`src/rtl/btn_pkg.sv`:
```
// rtl/btn_pkg.sv - shared state encoding and default sizing for the button conditioner
package btn_pkg;

    typedef enum logic [1:0] {
        IDLE       = 2'd0,
        PRESS_DB   = 2'd1,
        HELD       = 2'd2,
        RELEASE_DB = 2'd3
    } btn_state_e;

    localparam int DEF_DB_CYCLES = 4;
    localparam int DEF_CNT_W     = 8;

endpackage

```
`src/rtl/btn_press_pulser_sync2.sv`:
```
// rtl/btn_press_pulser_sync2.sv - two-flop synchroniser, async active-low reset to 0
module sync2 (
    input  logic clk,
    input  logic rst,
    input  logic d,
    output logic q
);

    logic meta;

    always_ff @(posedge clk or negedge rst) begin
        if (!rst) begin
            meta <= 1'b0;
            q    <= 1'b0;
        end else begin
            meta <= d;
            q    <= meta;
        end
    end

endmodule

```
`src/rtl/btn_press_pulser.sv`:
```
// rtl/btn_press_pulser.sv - synchronise/debounce a raw button into press/release pulses (long press under BTN_LONG_PRESS_EN)
module btn_press_pulser
    import btn_pkg::*;
#(
    parameter int DB_CYCLES = DEF_DB_CYCLES,
    parameter int CNT_W     = DEF_CNT_W
`ifdef BTN_LONG_PRESS_EN
    ,
    parameter int LONG_CYCLES = 16
`endif
) (
    input  logic clk,
    input  logic rst,
    input  logic btn_raw,
    output logic btn_level,
    output logic press_pulse,
    output logic release_pulse
`ifdef BTN_LONG_PRESS_EN
    ,
    output logic long_press
`endif
);

    localparam logic [CNT_W-1:0] DB_LAST = CNT_W'(DB_CYCLES - 1);

    logic             sync;
    btn_state_e       state;
    btn_state_e       state_nxt;
    logic [CNT_W-1:0] cnt;
    logic [CNT_W-1:0] cnt_nxt;
    logic             level_nxt;
    logic             press_nxt;
    logic             release_nxt;

    sync2 u_sync2 (
        .clk (clk),
        .rst (rst),
        .d   (btn_raw),
        .q   (sync)
    );

    always_ff @(posedge clk or negedge rst) begin
        if (!rst) begin
            state <= IDLE;
            cnt   <= '0;
        end else begin
            state <= state_nxt;
            cnt   <= cnt_nxt;
        end
    end

    // Counter only advances below DB_LAST, so it can never wrap.
    always_comb begin
        state_nxt = state;
        cnt_nxt   = cnt;
        case (state)
            IDLE: begin
                if (sync) begin
                    state_nxt = PRESS_DB;
                    cnt_nxt   = '0;
                end
            end
            PRESS_DB: begin
                if (!sync) begin
                    state_nxt = IDLE;
                    cnt_nxt   = '0;
                end else if (cnt == DB_LAST) begin
                    state_nxt = HELD;
                    cnt_nxt   = '0;
                end else begin
                    cnt_nxt = cnt + CNT_W'(1);
                end
            end
            HELD: begin
                if (!sync) begin
                    state_nxt = RELEASE_DB;
                    cnt_nxt   = '0;
                end
            end
            RELEASE_DB: begin
                if (sync) begin
                    state_nxt = HELD;
                    cnt_nxt   = '0;
                end else if (cnt == DB_LAST) begin
                    state_nxt = IDLE;
                    cnt_nxt   = '0;
                end else begin
                    cnt_nxt = cnt + CNT_W'(1);
                end
            end
            default: begin
                state_nxt = IDLE;
                cnt_nxt   = '0;
            end
        endcase
    end

    // Outputs are registered from the next state so they line up with the state edge.
    always_comb begin
        level_nxt   = (state_nxt == HELD) || (state_nxt == RELEASE_DB);
        press_nxt   = (state == PRESS_DB) && (state_nxt == HELD);
        release_nxt = (state == RELEASE_DB) && (state_nxt == IDLE);
    end

    always_ff @(posedge clk or negedge rst) begin
        if (!rst) begin
            btn_level     <= 1'b0;
            press_pulse   <= 1'b0;
            release_pulse <= 1'b0;
        end else begin
            btn_level     <= level_nxt;
            press_pulse   <= press_nxt;
            release_pulse <= release_nxt;
        end
    end

`ifdef BTN_LONG_PRESS_EN
    localparam logic [CNT_W-1:0] LONG_LAST = CNT_W'(LONG_CYCLES);

    logic [CNT_W-1:0] long_cnt;

    always_ff @(posedge clk or negedge rst) begin
        if (!rst) begin
            long_cnt <= '0;
        end else if ((state != HELD) && (state_nxt == HELD)) begin
            long_cnt <= '0;
        end else if ((state == HELD) && (long_cnt != '1)) begin
            long_cnt <= long_cnt + CNT_W'(1);
        end
    end

    // Sticky across a release bounce; only a return to IDLE clears it.
    always_ff @(posedge clk or negedge rst) begin
        if (!rst) begin
            long_press <= 1'b0;
        end else if (state_nxt == IDLE) begin
            long_press <= 1'b0;
        end else if (long_cnt >= LONG_LAST) begin
            long_press <= 1'b1;
        end
    end
`endif

endmodule

```
`config.mk`:
```
export PLATFORM = asap7
export DESIGN_NAME = btn_press_pulser
export DESIGN_NICKNAME = d
export VERILOG_FILES = /design/src/rtl/btn_pkg.sv /design/src/rtl/btn_press_pulser_sync2.sv /design/src/rtl/btn_press_pulser.sv
export SDC_FILE = /design/constraint.sdc
export NUM_CORES = 1
export LEC_CHECK = 0
export BUFFER_PORTS_ARGS = -buffer_cell BUFx2_ASAP7_75t_R
export CORE_MARGIN = 1
export CORE_UTILIZATION = 50
export CORNER = TC
export CTS_BUF_LIST = BUFx8_ASAP7_75t_R
export DETAILED_ROUTE_END_ITERATION = 16
export HOLD_SLACK_MARGIN = 12.0
export PLACE_DENSITY = 0.8
export SYNTH_ARGS = -nofsm -noshare
export SYNTH_HDL_FRONTEND = slang
export SYNTH_SLANG_ARGS = --single-unit
```
`constraint.sdc`:
```
# times in ps, capacitances in fF
create_clock -name clk -period 260 [get_ports clk]
set_input_delay 13 -clock clk [delete_from_list [all_inputs] [get_ports clk]]
set_output_delay 13 -clock clk [all_outputs]
set_load 5 [all_outputs]
```
# Word-level counts from Yosys, hierarchy flattened
# Index checks and enable logic that the tools add are counted.
totals:
  regBits: 15
  latch_bits: 0
  ram_bits: 0
  rom_bits: 0
  input_bits: 3
  out_inout_bits: 3
  elab_cells: 35
  memories: 0
op_classes:
  add_sub_neg: 1
  multipliers: 0
  n_div: 0
  n_lt_le_gt_ge: 0
  eq_ne: 8
  shifts: 0
  mux: 13
  bitwise: 0
  reduce_logical: 6
op_table:
  columns: ["op", "n"]
  rows:
  - ["$mux W8", 5]
  - ["$pmux W8 S4", 1]
  - ["$mux W2", 6]
  - ["$add A8 B1 Y8 const B", 1]
  - ["$eq A2 B2 Y1 const B", 4]
  - ["$eq A8 B2 Y1 const B", 1]
  - ["$pmux W2 S4", 1]
  - ["$logic_not A2 Y1", 2]
  - ["$eq A2 B1 Y1 const B", 1]
  - ["$logic_and A1 B1 Y1", 2]
  - ["$ne A2 B1 Y1 const B", 1]
  - ["$ne A2 B2 Y1 const B", 1]
  - ["$reduce_and A2 Y1", 1]
  - ["$logic_or A1 B1 Y1", 1]

# Longest topological paths before layout
depth:
  word_depth: 6
  mapped_depth: 6
  depth_no_buf: 4

# Hierarchy
# Synthesis repeated with hierarchy kept, for this count alone.
hier_totals:
  hier_cells: 73
  hier_area_um2: 10.760
modules_own_cells:
  columns: ["mod", "instances", "cells_per_inst", "area_each_um2", "seq_area_each_um2"]
  rows:
  - ["btn_press_pulser", 1, 68, 9.812, 4.549]
  - ["sync2", 1, 5, 0.948, 0.758]

# Worst setup path before layout
# OpenSTA, ideal clock, no wires.
synth_path:
  path_kind: "flip-flop to flip-flop"
  from: "register cnt[2]"
  to: "register cnt[7]"
  setup_time_ps: 28.3
  arrival_ps: 216.0
  required_time_ps: 231.7
  path_slack_ps: 15.7
  path_stages_with_launch: 6
  n_path_buf: 1
  synth_period_minus_slack_ps: 244.3
  cell_sequence: "DFFASRHQNx1 -> BUFx6f -> OR5x1 -> OR3x1 -> XNOR2x1 -> OAI22x1"
synth_between:
  elab_chain_len: 4
  elab_cells_between_ends: 6
  classes_between: "add/sub: 1; eq/ne: 1; mux: 4"
synth_rtl:
  columns: ["item", "line", "text"]
  rows:
  - ["start, declared", "btn_press_pulser.sv:29", "logic [CNT_W-1:0] cnt;"]
  - ["start signal, assigned", "btn_press_pulser.sv:48", "cnt <= cnt_nxt;"]
  - ["$add A8 B1 Y8 / $eq A8 B2 Y1 (equally long branches)", null, null]
  - ["$mux W8 (*)", "btn_press_pulser.sv:67, btn_press_pulser.sv:84", null]
  - ["$mux W8 (on tied branches)", "btn_press_pulser.sv:81, btn_press_pulser.sv:64", null]
  - ["$pmux W8 S4 (*)", "btn_press_pulser.sv:56", "case (state)"]
# Mark *: on every way between the ends. The rest lies on a longest branch, timed or not.
# A chain may end at the register's enable or synchronous reset.

# Final worst setup path
layout_path:
  from: "register cnt[1]"
  to: "register cnt[7]"
# Same word-level chain as after synthesis.

==> results.toml <==
[sta]
tightest_slew_ps = 70.7
timing.final.crit_share_pct = 91.2
finalHoldViolations = 0
setup_violations = 0
grt_setup_unrepaired = "false"
final_max_slew_viol_count = 0
setup-tns-final_ps = 0
min_period_ps = 237
max_freq_mhz = 4220
finalClockSkew_ps = 1.32
relSlewSlack_pct = 77.9

[synth]
synth_cell_type_count = 26
synth_top_area_share_pct = 47.3
ys_seq_elements = 14
synthTopCellsByCount = "14 x DFFASRHQNx1, 12 x INVx1, 5 x AND3x1, 5 x NAND2x1, 5 x OR4x1"
yosysSeqAreaShare_pct = 47.3
async_flop_share_pct = 100
synthSimpleGateAreaFrac_pct = 23.1
synth_comb_area_leader = "simple AND/OR/NAND/NOR gates"
synth_flop_cell = "DFFASRHQNx1"
syn-cell-area_um2 = 11.2
postSynthCellCount = 75
synth_top_area_cell = "DFFASRHQNx1"
avgSynthCellArea_um2 = 0.149
synthTopCellsByArea = "DFFASRHQNx1 47%, INVx1 4.7%, OR4x1 4.6%"
synthAdderAreaFrac_pct = 0
synth-xor-area-share_pct = 5.85
synth_compound_area_share_pct = 15.9
synth.most_common_cell = "DFFASRHQNx1"
ys_warn_count = 1

[place]
gp_congestion = 0.475
port_buffers = 5
place_inst = 134
hpwl_um = 131

[pwr]
leakagePower_nw = 10.5
powerDensity_nw_per_um2 = 17000
ir_worst_vdd_mv = 8.37

[cts]
clk_pin_slew_worst_paths_ps = 13
clk_latency_ps = 43
cts_buffer_depth = 2
cts_inserted_buffers = 3
htreeDepth = 1
cts_num_sinks = 14
cts_setup_buffers = 0
cts_root_buffer = "BUFx8"
cts_tree = "done"

[final_layout]
drive_above_1_share_pct = 30.9
nFillCells = 112
antenna_cells = 0
nets = 114
final_cells = 144
area_growth_pct = 32.4
seqCellArea_um2 = 5.31
multi_input_area_um2 = 5.03

[detailed_routing]
drc = 0
via_per_inst = 5.47
route.vias.total = 787
drt_iter0_drc = 6
wl_um = 181
drt.antenna.violating_nets = 0
first_pass_iters = 2
route.detailed.wl_per_inst_um = 1.26

[grt]
grt_busiest_layer = "M3"
grt_max_degree = 15
grt_usage_pct = 5.63
grt_pass1_wl_um = 312
m2_usage_pct = 11.6
grt_pass1_vias = 761
overflow = 0
use_m3_pct = 11.8
groute.layer.m4.usage_pct = 1.55

[floorplan]
num_io_pins = 6
die_h_um = 6.74
core_um2 = 21.6
die-area_um2 = 45.4
start_util_pct = 52.0
dieWidth_um = 6.74
fp-row-count = 17

[critical_path]
cp_max_fo = 6
end_kind = "flop"
start_kind = "flop"
path_class = "reg -> reg"
worstPathRequired_ps = 284
cp_data_arrival_time_ps = 261

[min_path]
hold_class = "in -> async"

[job]
max_cap_viol_count = 0

[outcome]
status = "finished clean"
==> layout make-up <==
class,instances,share of cell area (%)
well taps,34,6.68
tie cells,14,4.13
flip-flops and latches,14,35.8
inverters,12,3.54
repair buffers,21,11.3
multi-input cells,45,33.9
clock buffers,4,4.72
==> report_power, final <==
part           internal, W  switching [W]
clock network    0.0000519      0.0000220
registers        0.0000578      0.0000103
logic            0.0000512      0.0000589
total             0.000161      0.0000911
==> worst paths after layout <==
check / from / endpoint / slack (ps) / cells past startpoint
max: cnt[1] / cnt[7] / 23 / 4
min: rst / cnt[5] / 21 / 4
max reg2reg: cnt[1] / cnt[7] / 23 / 4
min reg2reg: u_sync2.meta / u_sync2.q / 48 / 1
max in group asynchronous: rst / cnt[2] / 222 / 4
min in group clk: btn_raw / u_sync2.meta / 22 / 4
==> per-stage QoR <==
step	utilization, %	worst slack, ps	hold slack, ps	area (um2)	power, W
2_1_floorplan	-	15.7	-8.16	11.8	0.000157
3_5_place_dp	63.6	22.4	18.5	13.7	0.000176
3_3_place_gp	63.6	26.0	18.5	13.7	0.000175
6_report	68.8	23.0	20.6	14.8	0.000252
4_1_cts	68.8	25.2	20.9	14.8	0.000252
5_1_grt	68.8	18.5	22.3	14.8	0.000259
==> state kept, by name, indices dropped and copies added, names as in the netlist <==
name	cells
press_pulse	1
u_sync2.meta	1
release_pulse	1
u_sync2.q	1
cnt	8
btn_level	1
state	1
==> metal layers <==
layer	routed length (um)	share of wire (%)
M7	0	0
M6	0	0
M5	4	2.2
M4	12	6.6
M3	97	54
M2	66	36
==> critical path, stage by stage (launching register included) <==
cell and delay, ps:
DFFASRHQNx1 80, OR5x1 61, OR3x1 37, XNOR2x1 24
OAI22x1 16
==> repair_timing <==
item / CTS / global route
hold buffers: 6 / 0
hold endpoints to repair: 15 / 0
gates resized for setup: 0 / 0
==> logic make-up after synthesis <==
group	count (synthesis)
simple gates	28
buf+inv	15
flops	14
compound gates	13
xor+xnor	4
other cells	1
==> layout by cell type (no fill, tap or decap), types with 5 or more instances in the layout <==
master	instances
AND3x1	5
BUFx2	11
BUFx3	10
DFFASRHQNx1	14
INVx1	12
NAND2x1	5
OR4x1	5
TIEHIx1	14
Note: power is estimated with default switching activity, not from simulation.
